$ cat config.mk
export PLATFORM = ihp-sg13g2
export DESIGN_NAME = ebi_mailbox
export DESIGN_NICKNAME = d
export VERILOG_FILES = /design/src/rtl/ebi_mailbox.sv
export SDC_FILE = /design/constraint.sdc
export NUM_CORES = 1
export LEC_CHECK = 0
export ABC_AREA = 1
export BUFFER_PORTS_ARGS = -buffer_cell sg13g2_buf_2
export CAP_MARGIN = 10
export CORE_MARGIN = 20
export CORE_UTILIZATION = 56
export DETAILED_ROUTE_END_ITERATION = 8
export GPL_TIMING_DRIVEN = 1
export PLACE_DENSITY = 0.79
export SLEW_MARGIN = 15
export SYNTH_ARGS = -nofsm -noshare
export SYNTH_HDL_FRONTEND = slang
export SYNTH_SLANG_ARGS = --single-unit
$ cat constraint.sdc
create_clock -name clk_i -period 1.8 [get_ports clk_i]
set_clock_uncertainty 0.2 [all_clocks]
set_input_delay 0.18 -clock clk_i [delete_from_list [all_inputs] [get_ports clk_i]]
set_output_delay 0.18 -clock clk_i [all_outputs]
set_load 0.01 [all_outputs]
$ cat src/rtl/ebi_mailbox.sv
// EBI chip-select register/FIFO mailbox: down FIFO (CPU->fabric), up FIFO (fabric->CPU), active-low IRQ.
// Define EBI_MAILBOX_ERR_EN to build the sticky overflow/underflow bits and their interrupt enable.
module ebi_mailbox #(
   parameter int unsigned DEPTH_LOG2 = 4,
   parameter logic [15:0] ID_VALUE   = 16'h4D42
) (
   input  logic        clk_i,
   input  logic        reset_i,
   input  logic        wr_stb_i,
   input  logic        rd_stb_i,
   input  logic [2:0]  addr_i,
   input  logic [15:0] wdata_i,
   output logic [15:0] rdata_o,
   input  logic        fab_push_i,
   input  logic [15:0] fab_wdata_i,
   output logic        fab_full_o,
   input  logic        fab_pop_i,
   output logic [15:0] fab_rdata_o,
   output logic        fab_empty_o,
   output logic        irq_o
);

   localparam int unsigned DEPTH = 32'd1 << DEPTH_LOG2;
   localparam int unsigned LW    = DEPTH_LOG2 + 32'd1;
   localparam logic [LW-1:0]         LVL_FULL = LW'(DEPTH);
   localparam logic [LW-1:0]         LVL_ONE  = LW'(32'd1);
   localparam logic [LW-1:0]         LVL_ZERO = LW'(32'd0);
   localparam logic [DEPTH_LOG2-1:0] PTR_ONE  = DEPTH_LOG2'(32'd1);

   logic [15:0]           up_mem_q [DEPTH];
   logic [15:0]           dn_mem_q [DEPTH];
   logic [DEPTH_LOG2-1:0] up_wp_q, up_wp_d, up_rp_q, up_rp_d;
   logic [DEPTH_LOG2-1:0] dn_wp_q, dn_wp_d, dn_rp_q, dn_rp_d;
   logic [LW-1:0]         up_lvl_q, up_lvl_d, dn_lvl_q, dn_lvl_d;
   logic [15:0]           rdata_q, rdata_d, dn_head_q, dn_head_d, scratch_q, scratch_d;
   logic [15:0]           rd_val_s, status_s;
   logic [2:0]            en_q, en_d, sticky_s;
   logic                  irq_q, irq_d, full_q, full_d, empty_q, empty_d, en2_wr_s;
   logic                  up_empty_s, up_full_s, dn_empty_s, dn_full_s;
   logic                  up_pop_req_s, dn_push_req_s, up_pop_s, up_push_s, dn_pop_s, dn_push_s;

   assign up_empty_s    = (up_lvl_q == LVL_ZERO);
   assign up_full_s     = (up_lvl_q == LVL_FULL);
   assign dn_empty_s    = (dn_lvl_q == LVL_ZERO);
   assign dn_full_s     = (dn_lvl_q == LVL_FULL);
   assign up_pop_req_s  = rd_stb_i & (addr_i == 3'd0);
   assign dn_push_req_s = wr_stb_i & (addr_i == 3'd0);
   // A pop in the same cycle frees the slot, so a push into a full FIFO still lands.
   assign up_pop_s      = up_pop_req_s & ~up_empty_s;
   assign up_push_s     = fab_push_i & (~up_full_s | up_pop_s);
   assign dn_pop_s      = fab_pop_i & ~dn_empty_s;
   assign dn_push_s     = dn_push_req_s & (~dn_full_s | dn_pop_s);

`ifdef EBI_MAILBOX_ERR_EN
   logic [2:0] sticky_q, sticky_d, sticky_set_s, sticky_clr_s;

   // Sticky order: {up_unf, dn_ovf, up_ovf}, matching STATUS bits 6..4; set beats clear.
   assign sticky_set_s = {up_pop_req_s & up_empty_s, dn_push_req_s & ~dn_push_s, fab_push_i & ~up_push_s};
   assign sticky_clr_s = (wr_stb_i && (addr_i == 3'd1)) ? wdata_i[6:4] : 3'b000;
   assign sticky_d     = (sticky_q & ~sticky_clr_s) | sticky_set_s;
   assign sticky_s     = sticky_q;
   assign en2_wr_s     = wdata_i[2];

   always_ff @(posedge clk_i or negedge reset_i) begin
      if (!reset_i) begin
         sticky_q <= 3'b000;
      end else begin
         sticky_q <= sticky_d;
      end
   end
`else
   assign sticky_s = 3'b000;
   assign en2_wr_s = 1'b0;
`endif

   assign status_s = {8'(up_lvl_q), 1'b0, sticky_s, dn_full_s, dn_empty_s, up_full_s, up_empty_s};

   always_comb begin
      up_wp_d  = up_push_s ? up_wp_q + PTR_ONE : up_wp_q;
      up_rp_d  = up_pop_s  ? up_rp_q + PTR_ONE : up_rp_q;
      dn_wp_d  = dn_push_s ? dn_wp_q + PTR_ONE : dn_wp_q;
      dn_rp_d  = dn_pop_s  ? dn_rp_q + PTR_ONE : dn_rp_q;
      case ({up_push_s, up_pop_s})
         2'b10:   up_lvl_d = up_lvl_q + LVL_ONE;
         2'b01:   up_lvl_d = up_lvl_q - LVL_ONE;
         default: up_lvl_d = up_lvl_q;
      endcase
      case ({dn_push_s, dn_pop_s})
         2'b10:   dn_lvl_d = dn_lvl_q + LVL_ONE;
         2'b01:   dn_lvl_d = dn_lvl_q - LVL_ONE;
         default: dn_lvl_d = dn_lvl_q;
      endcase
      // Show-ahead head: when the word being written becomes the head, bypass the memory.
      if (dn_lvl_d != LVL_ZERO) begin
         if (dn_push_s && (dn_wp_q == dn_rp_d)) begin
            dn_head_d = wdata_i;
         end else begin
            dn_head_d = dn_mem_q[dn_rp_d];
         end
      end else begin
         dn_head_d = dn_head_q;
      end
      full_d  = (up_lvl_d == LVL_FULL);
      empty_d = (dn_lvl_d == LVL_ZERO);
   end

   always_comb begin
      case (addr_i)
         3'd0:    rd_val_s = up_empty_s ? 16'h0000 : up_mem_q[up_rp_q];
         3'd1:    rd_val_s = status_s;
         3'd2:    rd_val_s = {13'h0000, en_q};
         3'd3:    rd_val_s = scratch_q;
         3'd4:    rd_val_s = ID_VALUE;
         default: rd_val_s = 16'h0000;
      endcase
      rdata_d   = rd_stb_i ? rd_val_s : rdata_q;
      en_d      = (wr_stb_i && (addr_i == 3'd2)) ? {en2_wr_s, wdata_i[1:0]} : en_q;
      scratch_d = (wr_stb_i && (addr_i == 3'd3)) ? wdata_i : scratch_q;
      irq_d     = ~((en_q[0] & ~up_empty_s) | (en_q[1] & dn_empty_s) | (en_q[2] & (|sticky_s)));
   end

   // FIFO storage carries no reset; the pointers define what is valid.
   always_ff @(posedge clk_i) begin
      if (up_push_s) begin
         up_mem_q[up_wp_q] <= fab_wdata_i;
      end
      if (dn_push_s) begin
         dn_mem_q[dn_wp_q] <= wdata_i;
      end
   end

   always_ff @(posedge clk_i or negedge reset_i) begin
      if (!reset_i) begin
         up_wp_q   <= {DEPTH_LOG2{1'b0}};
         up_rp_q   <= {DEPTH_LOG2{1'b0}};
         dn_wp_q   <= {DEPTH_LOG2{1'b0}};
         dn_rp_q   <= {DEPTH_LOG2{1'b0}};
         up_lvl_q  <= LVL_ZERO;
         dn_lvl_q  <= LVL_ZERO;
         dn_head_q <= 16'h0000;
         rdata_q   <= 16'h0000;
         scratch_q <= 16'h0000;
         en_q      <= 3'b000;
         irq_q     <= 1'b1;
         full_q    <= 1'b0;
         empty_q   <= 1'b1;
      end else begin
         up_wp_q   <= up_wp_d;
         up_rp_q   <= up_rp_d;
         dn_wp_q   <= dn_wp_d;
         dn_rp_q   <= dn_rp_d;
         up_lvl_q  <= up_lvl_d;
         dn_lvl_q  <= dn_lvl_d;
         dn_head_q <= dn_head_d;
         rdata_q   <= rdata_d;
         scratch_q <= scratch_d;
         en_q      <= en_d;
         irq_q     <= irq_d;
         full_q    <= full_d;
         empty_q   <= empty_d;
      end
   end

   assign rdata_o     = rdata_q;
   assign fab_rdata_o = dn_head_q;
   assign fab_full_o  = full_q;
   assign fab_empty_o = empty_q;
   assign irq_o       = irq_q;

endmodule
$ cat ihp-sg13g2_excerpts/config.mk
# From ihp-sg13g2/config.mk (excerpt)
# A value set with ?= is a default, which the design's own settings replace.
export DONT_USE_CELLS += \
sg13g2_lgcp_1 \
sg13g2_sighold \
sg13g2_slgcp_1 \
sg13g2_dfrbp_2
export MIN_ROUTING_LAYER    ?= Metal2
export MAX_ROUTING_LAYER    ?= Metal5
$ cat ihp-sg13g2_excerpts/tech.lef
# From ihp-sg13g2/lef/sg13g2_tech.lef (excerpt)
LAYER Metal1
  TYPE ROUTING ;
  DIRECTION HORIZONTAL ;
  PITCH 0.42 ;
  WIDTH 0.16 ;
END Metal1
LAYER Metal2
  TYPE ROUTING ;
  DIRECTION VERTICAL ;
  PITCH 0.48 ;
  WIDTH 0.20 ;
END Metal2
LAYER Metal3
  TYPE ROUTING ;
  DIRECTION HORIZONTAL ;
  PITCH 0.42 ;
  WIDTH 0.20 ;
END Metal3
LAYER Metal4
  TYPE ROUTING ;
  DIRECTION VERTICAL ;
  PITCH 0.48 ;
  WIDTH 0.20 ;
END Metal4
LAYER Metal5
  TYPE ROUTING ;
  DIRECTION HORIZONTAL ;
  PITCH 0.42 ;
  WIDTH 0.20 ;
END Metal5
# From ihp-sg13g2/lef/sg13g2_stdcell.lef (excerpt)
SITE CoreSite
  CLASS CORE ;
  SIZE 0.48 BY 3.78 ;
END CoreSite
$ cat ihp-sg13g2_excerpts/setRC.tcl
# From ihp-sg13g2/setRC.tcl (excerpt)
# Resistance in kohm and capacitance in pF, per um of wire. Final timing uses extracted values instead.
set_layer_rc -layer Metal2 -resistance 2.53519E-03 -capacitance 1.69121E-04
set_layer_rc -layer Metal3 -resistance 1.54329E-03 -capacitance 1.82832E-04
set_layer_rc -layer Metal4 -resistance 6.31424E-04 -capacitance 1.66454E-04
set_layer_rc -layer Metal5 -resistance 6.84051E-04 -capacitance 8.57431E-05
set_wire_rc -signal -resistance 2.07259E-03 -capacitance 1.73072E-04
set_wire_rc -clock -resistance 2.48603E-03 -capacitance 1.44812E-04
$ cat ihp-sg13g2_excerpts/cells.lib
/* Parts of the Liberty data used for synthesis and timing (excerpt, values as in the source). It
   holds, for a selection of cell families, the type with the most instances after synthesis (run
   1). Some cells of the worst setup path after synthesis (run 1) are included. Some of that path's
   arcs have their delay table, with only the index points near the path's slews and loads. Where
   several tables fit an arc's edges, the slowest sets its delay; tables that set no delay on this
   path are left out. The other tables are samples, cut to their first index points. Everything else
   is left out. */
/* ihp-sg13g2/lib/sg13g2_stdcell_typ_1p20V_25C.lib */
library (sg13g2_stdcell_typ_1p20V_25C) {
  delay_model : table_lookup;
  capacitive_load_unit (1,pf);
  leakage_power_unit : "1pW";
  time_unit : "1ns";
  voltage_unit : "1V";
  nom_temperature : 25;
  nom_voltage : 1.2;
  operating_conditions (sg13g2_stdcell_typ_1p20V_25C) {
    process : 1;
    temperature : 25;
    voltage : 1.2;
  }
  power_lut_template (POWER_7x7ds1) {
    variable_1 : input_transition_time;
    variable_2 : total_output_net_capacitance;
  }
  lu_table_template (TIMING_DELAY_7x7ds1) {
    variable_1 : input_net_transition;
    variable_2 : total_output_net_capacitance;
  }
  power_lut_template (passive_POWER_7x1ds1) {
    variable_1 : input_transition_time;
  }
  cell (sg13g2_a21oi_2) {
    area : 14.5152;
    pin (Y) {
      direction : "output";
      function : "!((A1*A2)+B1)";
      timing () {
        related_pin : "B1";
        timing_sense : negative_unate;
        timing_type : combinational;
        when : "(A1 * !A2)";
        cell_fall (TIMING_DELAY_7x7ds1) {
          index_1 ("0.0186, 0.0966");
          index_2 ("0.001, 0.0468, 0.078");
          values ( \
            "0.0200406, 0.0739098, 0.108519", \
            "0.0394624, 0.119988, 0.157618" \
          );
        }
      }
    }
    pin (A1) {
      direction : "input";
      capacitance : 0.00581304;
    }
    pin (A2) {
      direction : "input";
      capacitance : 0.00608028;
    }
    pin (B1) {
      direction : "input";
      capacitance : 0.00564011;
    }
  }
  cell (sg13g2_buf_1) {
    area : 7.2576;
    cell_leakage_power : 110.317;
    pin (X) {
      direction : "output";
      function : "A";
    }
    pin (A) {
      direction : "input";
      capacitance : 0.00226339;
    }
  }
  cell (sg13g2_buf_8) {
    area : 23.5872;
    pin (X) {
      direction : "output";
      function : "A";
      timing () {
        related_pin : "A";
        timing_sense : positive_unate;
        timing_type : combinational;
        cell_fall (TIMING_DELAY_7x7ds1) {
          index_1 ("0.0186, 0.0966");
          index_2 ("0.001, 0.1872, 0.312");
          values ( \
            "0.0630408, 0.128584, 0.164302", \
            "0.100198, 0.166951, 0.202729" \
          );
        }
      }
    }
    pin (A) {
      direction : "input";
      capacitance : 0.00856578;
    }
  }
  cell (sg13g2_dfrbpq_1) {
    area : 48.9888;
    cell_leakage_power : 510.516;
    pin (Q) {
      direction : "output";
      function : "IQ";
    }
    pin (CLK) {
      direction : "input";
      capacitance : 0.00276968;
      internal_power () {
        rise_power (passive_POWER_7x1ds1) {
          index_1 ("0.0186, 0.0966");
          values ( \
            "0.0110468, 0.0106605" \
          );
        }
      }
    }
    pin (D) {
      direction : "input";
      capacitance : 0.00141962;
    }
    pin (RESET_B) {
      direction : "input";
      capacitance : 0.00508666;
    }
    ff (IQ,IQN) {
      clear : "RESET_B'";
      clocked_on : "CLK";
      next_state : "D";
    }
  }
  cell (sg13g2_inv_2) {
    area : 7.2576;
    pin (Y) {
      direction : "output";
      function : "!(A)";
      timing () {
        related_pin : "A";
        timing_sense : negative_unate;
        timing_type : combinational;
        cell_rise (TIMING_DELAY_7x7ds1) {
          index_1 ("0.0186, 0.0966");
          index_2 ("0.001, 0.0468");
          values ( \
            "0.0178818, 0.0843021", \
            "0.0336635, 0.126716" \
          );
        }
      }
    }
    pin (A) {
      direction : "input";
      capacitance : 0.00567488;
    }
  }
  cell (sg13g2_inv_8) {
    area : 18.144;
    pin (Y) {
      direction : "output";
      function : "!(A)";
      timing () {
        related_pin : "A";
        timing_sense : negative_unate;
        timing_type : combinational;
        cell_fall (TIMING_DELAY_7x7ds1) {
          index_1 ("0.0186, 0.0966, 0.174");
          index_2 ("0.001, 0.1872");
          values ( \
            "0.0159371, 0.0723144", \
            "0.0310848, 0.117886", \
            "0.0387197, 0.151832" \
          );
        }
      }
    }
    pin (A) {
      direction : "input";
      capacitance : 0.0224507;
    }
  }
  cell (sg13g2_nand2_1) {
    area : 7.2576;
    cell_leakage_power : 81.2456;
    pin (Y) {
      direction : "output";
      function : "!(A*B)";
    }
    pin (A) {
      direction : "input";
      capacitance : 0.00288593;
    }
    pin (B) {
      direction : "input";
      capacitance : 0.00297812;
    }
  }
  cell (sg13g2_nand2_2) {
    area : 10.8864;
    pin (Y) {
      direction : "output";
      function : "!(A*B)";
      timing () {
        related_pin : "A";
        timing_sense : negative_unate;
        timing_type : combinational;
        cell_rise (TIMING_DELAY_7x7ds1) {
          index_1 ("0.0186, 0.0966, 0.174");
          index_2 ("0.001, 0.0468");
          values ( \
            "0.0204448, 0.0866931", \
            "0.0389719, 0.129352", \
            "0.0479238, 0.162963" \
          );
        }
      }
    }
    pin (A) {
      direction : "input";
      capacitance : 0.00559162;
    }
    pin (B) {
      direction : "input";
      capacitance : 0.00571313;
    }
  }
  cell (sg13g2_nor2_2) {
    area : 10.8864;
    pin (Y) {
      direction : "output";
      function : "!(A+B)";
      timing () {
        related_pin : "B";
        timing_sense : negative_unate;
        timing_type : combinational;
        cell_rise (TIMING_DELAY_7x7ds1) {
          index_1 ("0.0186, 0.0966, 0.174");
          index_2 ("0.001, 0.0234");
          values ( \
            "0.0310609, 0.0993172", \
            "0.0515849, 0.133242", \
            "0.062146, 0.161613" \
          );
        }
      }
    }
    pin (A) {
      direction : "input";
      capacitance : 0.00580332;
    }
    pin (B) {
      direction : "input";
      capacitance : 0.00560432;
    }
  }
  cell (sg13g2_o21ai_1) {
    area : 9.072;
    cell_leakage_power : 126.64;
    pin (Y) {
      direction : "output";
      function : "!((A1+A2)*B1)";
      internal_power () {
        related_pin : "B1";
        rise_power (POWER_7x7ds1) {
          index_1 ("0.0186, 0.0966, 0.174");
          index_2 ("0.001, 0.0234, 0.039");
          values ( \
            "0.00172614, 0.00224959, 0.00224182", \
            "0.00156982, 0.00200902, 0.00204874", \
            "0.00172095, 0.00186158, 0.00200056" \
          );
        }
      }
    }
    pin (A1) {
      direction : "input";
      capacitance : 0.00337155;
    }
    pin (A2) {
      direction : "input";
      capacitance : 0.0033406;
    }
    pin (B1) {
      direction : "input";
      capacitance : 0.00320963;
    }
  }
  cell (sg13g2_xnor2_1) {
    area : 14.5152;
    pin (Y) {
      direction : "output";
      function : "!(A^B)";
      timing () {
        related_pin : "B";
        timing_sense : positive_unate;
        timing_type : combinational;
        when : "A";
        cell_fall (TIMING_DELAY_7x7ds1) {
          index_1 ("0.0186, 0.0966");
          index_2 ("0.001, 0.0234, 0.039");
          values ( \
            "0.0719399, 0.16319, 0.226812", \
            "0.103958, 0.197621, 0.261463" \
          );
        }
      }
    }
    pin (A) {
      direction : "input";
      capacitance : 0.00562179;
    }
    pin (B) {
      direction : "input";
      capacitance : 0.00508831;
    }
  }
}
# The excerpt's cells in the synthesized netlist (run 1)
# lib_cell n total_area_um2
set synth_cell_usage {}
lappend synth_cell_usage {nand2_1 662 4804.5}
lappend synth_cell_usage {dfrbpq_1 591 28952.4}
lappend synth_cell_usage {o21ai_1 563 5107.5}
lappend synth_cell_usage {buf_1 141 1023.3}
lappend synth_cell_usage {nor2_2 28 304.8}
lappend synth_cell_usage {xnor2_1 18 261.3}
lappend synth_cell_usage {nand2_2 14 152.4}
lappend synth_cell_usage {buf_8 13 306.6}
lappend synth_cell_usage {a21oi_2 13 188.7}
lappend synth_cell_usage {inv_2 7 50.8}
lappend synth_cell_usage {inv_8 3 54.4}
lappend synth_cell_usage {{other types (26)} 1234 11786.5}
lappend synth_cell_usage {total 3287 52993.4}

# Worst setup path after synthesis (run 1), arc by arc
# OpenSTA, ideal clock, no wires.
dict set report synth_path_start {
  kind {input to register}
  input_arrival_ns 0.1800
}
# lib_cell pins edges input_transition_ns fanout load_cap_pF arc_delay_ns
set synth_arcs {}
lappend synth_arcs {buf_8 {A to X} {fall to fall} 0.0000 5 0.0179 0.0601}
lappend synth_arcs {nor3_2 {A to Y} {fall to rise} 0.0217 2 0.0116 0.1184}
lappend synth_arcs {nand2_2 {A to Y} {rise to fall} 0.1099 2 0.0084 0.0710}
lappend synth_arcs {inv_2 {A to Y} {fall to rise} 0.0529 2 0.0117 0.0431}
lappend synth_arcs {nand2_2 {B to Y} {rise to fall} 0.0371 1 0.0084 0.0558}
lappend synth_arcs {buf_8 {A to X} {fall to fall} 0.0402 9 0.0301 0.0836}
lappend synth_arcs {xnor2_1 {B to Y} {fall to fall} 0.0275 1 0.0084 0.1059}
lappend synth_arcs {buf_8 {A to X} {fall to fall} 0.0719 6 0.0388 0.1019}
lappend synth_arcs {inv_8 {A to Y} {fall to rise} 0.0316 4 0.0119 0.0229}
lappend synth_arcs {nand2_1 {A to Y} {rise to fall} 0.0163 1 0.0055 0.0483}
lappend synth_arcs {nand2_2 {A to Y} {fall to rise} 0.0435 2 0.0058 0.0342}
lappend synth_arcs {nand3_1 {A to Y} {rise to fall} 0.0278 1 0.0058 0.0767}
lappend synth_arcs {nor2_2 {A to Y} {fall to rise} 0.0757 1 0.0057 0.0716}
lappend synth_arcs {nand2_2 {A to Y} {rise to fall} 0.0499 1 0.0055 0.0467}
lappend synth_arcs {nor2_2 {B to Y} {fall to rise} 0.0346 1 0.0087 0.0597}
lappend synth_arcs {buf_8 {A to X} {rise to rise} 0.0562 8 0.0581 0.0966}
lappend synth_arcs {inv_8 {A to Y} {rise to fall} 0.0434 8 0.0367 0.0334}
lappend synth_arcs {buf_16 {A to X} {fall to fall} 0.0243 10 0.0506 0.0747}
lappend synth_arcs {nor2_2 {B to Y} {fall to rise} 0.0256 1 0.0058 0.0477}
lappend synth_arcs {a21oi_2 {B1 to Y} {rise to fall} 0.0453 1 0.0014 0.0273}
dict set report synth_capture {
  arrival_time_ns 1.4596
  t_required_ns 1.4788
  setup_slack_ns 0.0192
}

==> results of run 1 <==
-- worst reg2reg max path: cells and delay by family, from the launching register on --
family	cells	stage delay [ns]
AO/OA/AOI/OAI	1	0.05
flip-flops	1	0.18
AND/OR/NAND/NOR	11	0.89
buffers and inverters	7	0.58
-- synthesized netlist by cell type (2+ instances only) --
cell type  count  area (µm²)
buf_8         13       306.6
nand2b_1     239        2168
nand4_1        2       21.77
nand3_1      399        3620
xor2_1         2       29.03
nor2_1        55       399.2
a221oi_1      15       217.7
buf_16         2       90.72
buf_4         74        1074
a21oi_1       58       526.2
nand2_2       14       152.4
or2_1          2       18.14
inv_2          7       50.80
nand3b_1      99        1257
nor3_2         5       81.65
nand2_1      662        4805
buf_2         85       771.1
inv_1        119       647.7
a21o_1        12       152.4
buf_1        141        1023
dfrbpq_1     591       28950
o21ai_1      563        5108
nor2b_1        2       18.14
a22oi_1       43       466.5
inv_8          3       54.43
nor3_1        13       117.9
xnor2_1       18       261.3
nor2_2        28       304.8
a21oi_2       13       188.7
-- flip-flops by register name, summed over array words and instances (netlist names), 5 cells and up --
| signal | count |
|---|---|
| fab_rdata_o | 16 |
| rdata_o | 16 |
| dn_mem_q | 256 |
| dn_lvl_q | 5 |
| up_lvl_q | 5 |
| up_mem_q | 256 |
| scratch_q | 16 |
-- kinds of logic (layout without fill, tap and decap cells) --
kind of cell / count (synthesis) / after routing / synth area share [%]
buffers and inverters: 444 / 942 / 7.584
AND/OR/NAND/NOR: 1526 / 1526 / 24.62
multiplexers: 1 / 1 / 0.03424
XOR/XNOR: 20 / 20 / 0.5478
other: 1 / 512 / 0.01370
AO/OA/AOI/OAI: 704 / 704 / 12.57
flip-flops: 591 / 591 / 54.63
-- metrics by stage --
stage | instances | hold WS, ns
finish | 4296 | 0.04490
global placement | 4152 | 0.07308
global route | 4296 | 0.01005
CTS | 4288 | 0.002183
floorplan | 3798 | 0.06536
detailed placement | 4152 | 0.07843
-- layer usage --
metal | GRT usage (%) | vias up | wire, µm
Metal4 | 0.5838 | 5 | 6903
Metal3 | 20.16 | 965 | 52650
Metal5 | 0 | - | 42
Metal1 | - | 12944 | -
Metal2 | 30.22 | 11869 | 59120
-- final timing paths --
path,end
min in group asynchronous,scratch_q[1]
setup reg to reg,fab_rdata_o[15]
max in group asynchronous,scratch_q[5]
setup / recovery,fab_rdata_o[15]
hold / removal,dn_mem_q[10][5]
hold reg to reg,up_mem_q[12][11]
-- layout make-up --
cell class / count / area (µm²) / area share (%)
sequential: 591 / 28960 / 43.55
clock buffer: 97 / 4400 / 6.617
timing repair buffer: 715 / 8508 / 12.79
tie: 512 / 3716 / 5.588
multi-input combinational: 2251 / 20150 / 30.31
clock inverter: 1 / 5.443 / 0.008186
inverter: 129 / 754.8 / 1.135
-- power by group --
part	switching (mW)	internal, mW	total (mW)
Combinational	8.81	7.10	15.9
Sequential	1.65	23.9	25.6
Clock	3.97	7.82	11.8
-- timing repair --
item / in CTS / in global routing
hold endpoints to repair: 91 / 0
pin swaps: 35 / 18
hold buffers: 28 / 0
setup buffers: 11 / 10
endpoints found under the setup margin: 24 / 220
gates resized for setup: 47 / 37
==> run summary, run 1 <==
status = finished, violations left
failing checks = fanout limit, setup timing
die area = 0.1208 mm²
Peak Freq = 0.4972 GHz
setup TNS = -2.988 ns
Distinct cells, synth = 37
r2r startpoint = dn_lvl_q[2]
hpwl dp = 88.24 mm
ANT nets after route = 0
drt first pass iters = 5
Clock Tree Root = buf_16
pwr/cell area = 801.5 mW/mm²
Worst slew margin = 86.74%
RSZ-0062 raised after global routing = yes
Synth Register Bits = 591
max-cap violations = 0
vias in the first global route = 25,164
period utilisation layout = 111.7%
CTS tree = built
vias per inst = 6.002
Total Wirelength = 118.7 mm
Starting Density = 57.05%
proportion of layout cells with a drive suffix above 1 = 13.83%
Hold Crit Class = in2reg
# Taps = 0
clk sinks = 591
area delta synth->final = 25.48%
post-synthesis sequential area ratio = 54.63%
Filler cells = 4,000
io pins = 76
VDD IR max = 18.45 mV
CP max stage cell = dfrbpq_2
CTS Buffer Depth = 3
IO Port Bufs = 75
crit path DAT = 2.02 ns
actual slew at the worst max-slew pin = 0.3325 ns
Total GRT Usage = 12.48%
CP peak stage delay = 0.18 ns
WL/cell = 27.63 µm
Worst R2R Path Depth = 19
Die Y = 347.6 µm
# setup viols final = 17
Syn Inst Count = 3,287
DRC = 0
Final GP Congestion = 0.4772
Post-synth top flop = dfrbpq_1
routed vias = 25,783
fin area = 0.06650 mm²
Total Power = 53.30 mW
Slew Limit Fails = 0
startpoint types = flip-flop
dpl cell area = 0.06112 mm²
register-to-register setup slack = -0.21 ns
max-fanout violation count = 1
Layout Nets = 4,332
Critical Path Most Common Cell = nand3_1
Synthesis Warnings = 1
antenna diode count = 0
final hold vios = 0
critical path class = reg2reg
syn avg cell area = 16.12 µm²
die extent in x = 347.6 µm
pin count of the biggest net entering global routing = 17
Min Clock Period, post-route = 2.011 ns
first-pass GRT wire length = 178.9 mm
CP Depth = 19
Final Util = 71.58%
static leakage = 2170 nW
commonest non-fill, non-tap cell in the layout = nand2_1
cell area after synthesis = 0.05299 mm²
Setup WS pre-CTS = -0.2288 ns
fin worst setup slack = -0.2112 ns
FP Rows = 80
CP Cell Sequence = nor2_2 > nand3_1 > buf_4 > buf_2 > nand3_1 > nand2b_2 > buf_1 > nand3_1 > buf_1 > nand3_1 > nand3_1 > nor2_2 > nand2_2 > nor2_2 > buf_8 > inv_8 > buf_4 > nor2_1 > a21oi_2
Max FO, Critical Path = 7
Initial DRC Count = 1,819
antenna violations before repair = 0
GRT overflow = 0
Hold Crit Depth = 3
number of CTS-inserted buffers = 91
Worst Path Buf+Inv = 7
Crit path required time = 1.81 ns
core box area = 0.09290 mm²
CP Capture Type = flip-flop
clock slew at reported path FFs = 0.03 ns
H-Tree Depth = 4
hold_sp = wdata_i[5]
Worst-Skew Late Latency = 0.34 ns
Largest delay share family, worst path = simple AND/OR/NAND/NOR gates
most frequent cells in the layout = nand2_1, dfrbpq_1, o21ai_1, tiehi, nand3_1
crit path launch = dn_lvl_q[2]
Power figures use the tool's default switching activity.
==> inputs of run 2 (changes only) <==
--- a/config.mk
+++ b/config.mk
@@ -9,10 +9,12 @@
 export BUFFER_PORTS_ARGS = -buffer_cell sg13g2_buf_2
 export CAP_MARGIN = 10
 export CORE_MARGIN = 20
-export CORE_UTILIZATION = 56
+export CORE_UTILIZATION = 53
+export CTS_BUF_LIST = sg13g2_buf_8
 export DETAILED_ROUTE_END_ITERATION = 8
 export GPL_TIMING_DRIVEN = 1
-export PLACE_DENSITY = 0.79
+export PLACE_DENSITY = 0.75
+export SKIP_CTS_REPAIR_TIMING = 1
 export SLEW_MARGIN = 15
 export SYNTH_ARGS = -nofsm -noshare
 export SYNTH_HDL_FRONTEND = slang
==> run summary, run 2 (same netlist as run 1, synthesis figures left out) <==
register-to-register setup slack = -0.25 ns (-0.04 ns)
worst r2r dst = fab_rdata_o[2]
VDD IR max = 31.65 mV (+72%)
Final GP Congestion = 0.4988 (+4.5%)
Starting Density = 54.13% (-2.9 points)
antenna violations before repair = 0 (unchanged)
failing checks = fanout limit, setup timing
IO Port Bufs = 75 (unchanged)
area of the multi-input gates = 0.02020 mm² (+0.23%)
vias per inst = 5.801 (-3.3%)
Largest regs = dn_mem_q: 256 flops, up_mem_q: 256 flops
Worst slew margin = 84.36% (-2.4 points)
commonest non-fill, non-tap cell in the layout = nand2_1
CTS tree = built
die extent in x = 356.2 µm (+2.5%)
Total GRT Usage = 11.39% (-1.1 points)
max-cap violations = 0 (unchanged)
DRC = 0 (unchanged)
static leakage = 2508 nW (+16%)
H-Tree Depth = 4 (unchanged)
crit path launch = dn_lvl_q[3]
die area = 0.1269 mm² (+5.0%)
proportion of layout cells with a drive suffix above 1 = 14.37% (+0.54 points)
max-fanout violation count = 1 (unchanged)
WL/cell = 26.51 µm (-4.1%)
Total Wirelength = 114.2 mm (-3.8%)
vias in the first global route = 24,661 (-2.0%)
antenna diode count = 0 (unchanged)
Worst R2R Path Depth = 18 (-1)
most frequent cells in the layout = nand2_1, dfrbpq_1, o21ai_1, tiehi, nand3_1
# Taps = 0 (unchanged)
final hold vios = 0 (unchanged)
status = finished, violations left
CTS Buffer Depth = 3 (unchanged)
ANT nets after route = 0 (unchanged)
Die Y = 356.2 µm (+2.5%)
GRT overflow = 0 (unchanged)
Min Clock Period, post-route = 2.048 ns (+0.03724 ns)
fin worst setup slack = -0.2485 ns (-0.03724 ns)
routed vias = 24,995 (-3.1%)
io pins = 76 (unchanged)
Worst-Skew Late Latency = 0.39 ns (+0.05 ns)
Hold Crit Class = in2reg
Clock Tree Root = buf_8
Hold EP = en_q[1]
number of CTS-inserted buffers = 91 (unchanged)
# setup viols final = 17 (unchanged)
Peak Freq = 0.4882 GHz (-1.8%)
hpwl dp = 86.67 mm (-1.8%)
FP Rows = 82 (+2.5%)
Crit path required time = 1.86 ns (+0.05 ns)
CP Capture Type = flip-flop
clk sinks = 591 (unchanged)
Final Non-Filler Cells = 4,309 (+0.30%)
pwr/cell area = 762.3 mW/mm² (-4.9%)
pin count of the biggest net entering global routing = 17 (unchanged)
startpoint types = flip-flop
first-pass GRT wire length = 170.7 mm (-4.6%)
RSZ-0062 raised after global routing = yes
Placed Cells = 4,159 (+0.17%)
critical path class = reg2reg
actual slew at the worst max-slew pin = 0.3921 ns (+0.05956 ns)
Setup WS pre-CTS = -0.3963 ns (-0.1675 ns)
core box area = 0.09790 mm² (+5.4%)
crit path DAT = 2.11 ns (+0.09 ns)
WL Metal3 = 56.82 mm (+7.9%)
period utilisation layout = 113.8% (+2.1 points)
r2r startpoint = dn_lvl_q[3]
clock slew at reported path FFs = 0.03 ns (about the same)
Max FO, Critical Path = 7 (unchanged)
hold_sp = addr_i[0]
FF/Latch Area = 0.02897 mm² (about the same)
area delta synth->final = 21.35%
drt first pass iters = 5 (unchanged)
Initial DRC Count = 1,443 (-21%)
Hold Crit Depth = 5 (+2)
Layout Nets = 4,345 (+0.30%)
Filler cells = 4,785 (+20%)
Slew Limit Fails = 0 (unchanged)
DRT Metal2 WL = 53.92 mm (-8.8%)
Final Util = 65.69% (-5.9 points)
Metal4 WL = 3.461 mm (-50%)
[run 2: changes by cell type in the layout (fill, tap and decap cells not counted), moves of 17 or more]
cell,delta
nand2_2,+17
buf_2,+17
buf_4,+17
buf_16,-97
buf_8,+72
nand2_1,-17
[run 2: metrics by stage]
| stage | TNS [ns] | area (µm²) | hold slack (ns) | power, mW |
|---|---|---|---|---|
| after floorplan | 0 | 56700 | 0.06536 | 34.87 |
| after global routing | -6.713 | 64310 | 0.005610 | 51.28 |
| after detailed placement | -29.89 | 60760 | 0.07875 | 40.81 |
| after global placement | -26.96 | 60750 | 0.07386 | 40.40 |
| after CTS | -6.000 | 63050 | -0.2284 | 48.04 |
| final | -3.623 | 64310 | 0.02934 | 49.02 |
[run 2: layout make-up]
class	instances	share of cell area (%)
Clock buffer	97	3.558
Tie cell	512	5.778
Sequential cell	591	45.04
Multi-Input combinational cell	2251	31.41
Timing Repair Buffer	728	13.01
Clock inverter	1	0.008464
Inverter	129	1.196
[run 2: worst max-delay path by stage]
stage	endpoint	slack (ns)	depth (start not counted)
2_1_floorplan	fab_rdata_o[0]	0.02	20
3_3_place_gp	fab_rdata_o[11]	-0.26	15
3_5_place_dp	fab_rdata_o[9]	-0.40	17
4_1_cts	fab_rdata_o[15]	-0.43	17
5_1_grt	fab_rdata_o[0]	-0.37	17
6_report	fab_rdata_o[2]	-0.25	18
[run 2: power by group]
group / switching [mW] / internal (mW)
combinational: 8.78 / 7.46
clock: 3.33 / 3.96
sequential: 1.58 / 23.9
total: 13.7 / 35.3
[run 2: critical path, cell delays in order, from the launching register on]
cell and delay (ns):
dfrbpq_1 0.19, nor2_2 0.09, nand3_1 0.17, buf_1 0.11
nand3_1 0.06, nor2b_2 0.05, nand2_2 0.08, nand2_2 0.09
buf_8 0.11, buf_16 0.09, buf_16 0.07, nand2b_1 0.05
nand3_1 0.10, nand3_1 0.07, nand3_1 0.13, buf_4 0.11
nand2_2 0.05, nand2_2 0.05, a21oi_2 0.05
[run 2: per-layer routing]
metal / global-route usage, % / part of all wire (%) / vias to the layer above
Metal5: 0 / 0.032 / -
Metal4: 0.07632 / 3.0 / 6
Metal3: 20.96 / 50 / 564
Metal2: 24.81 / 47 / 11449
Metal1: - / - / 12976
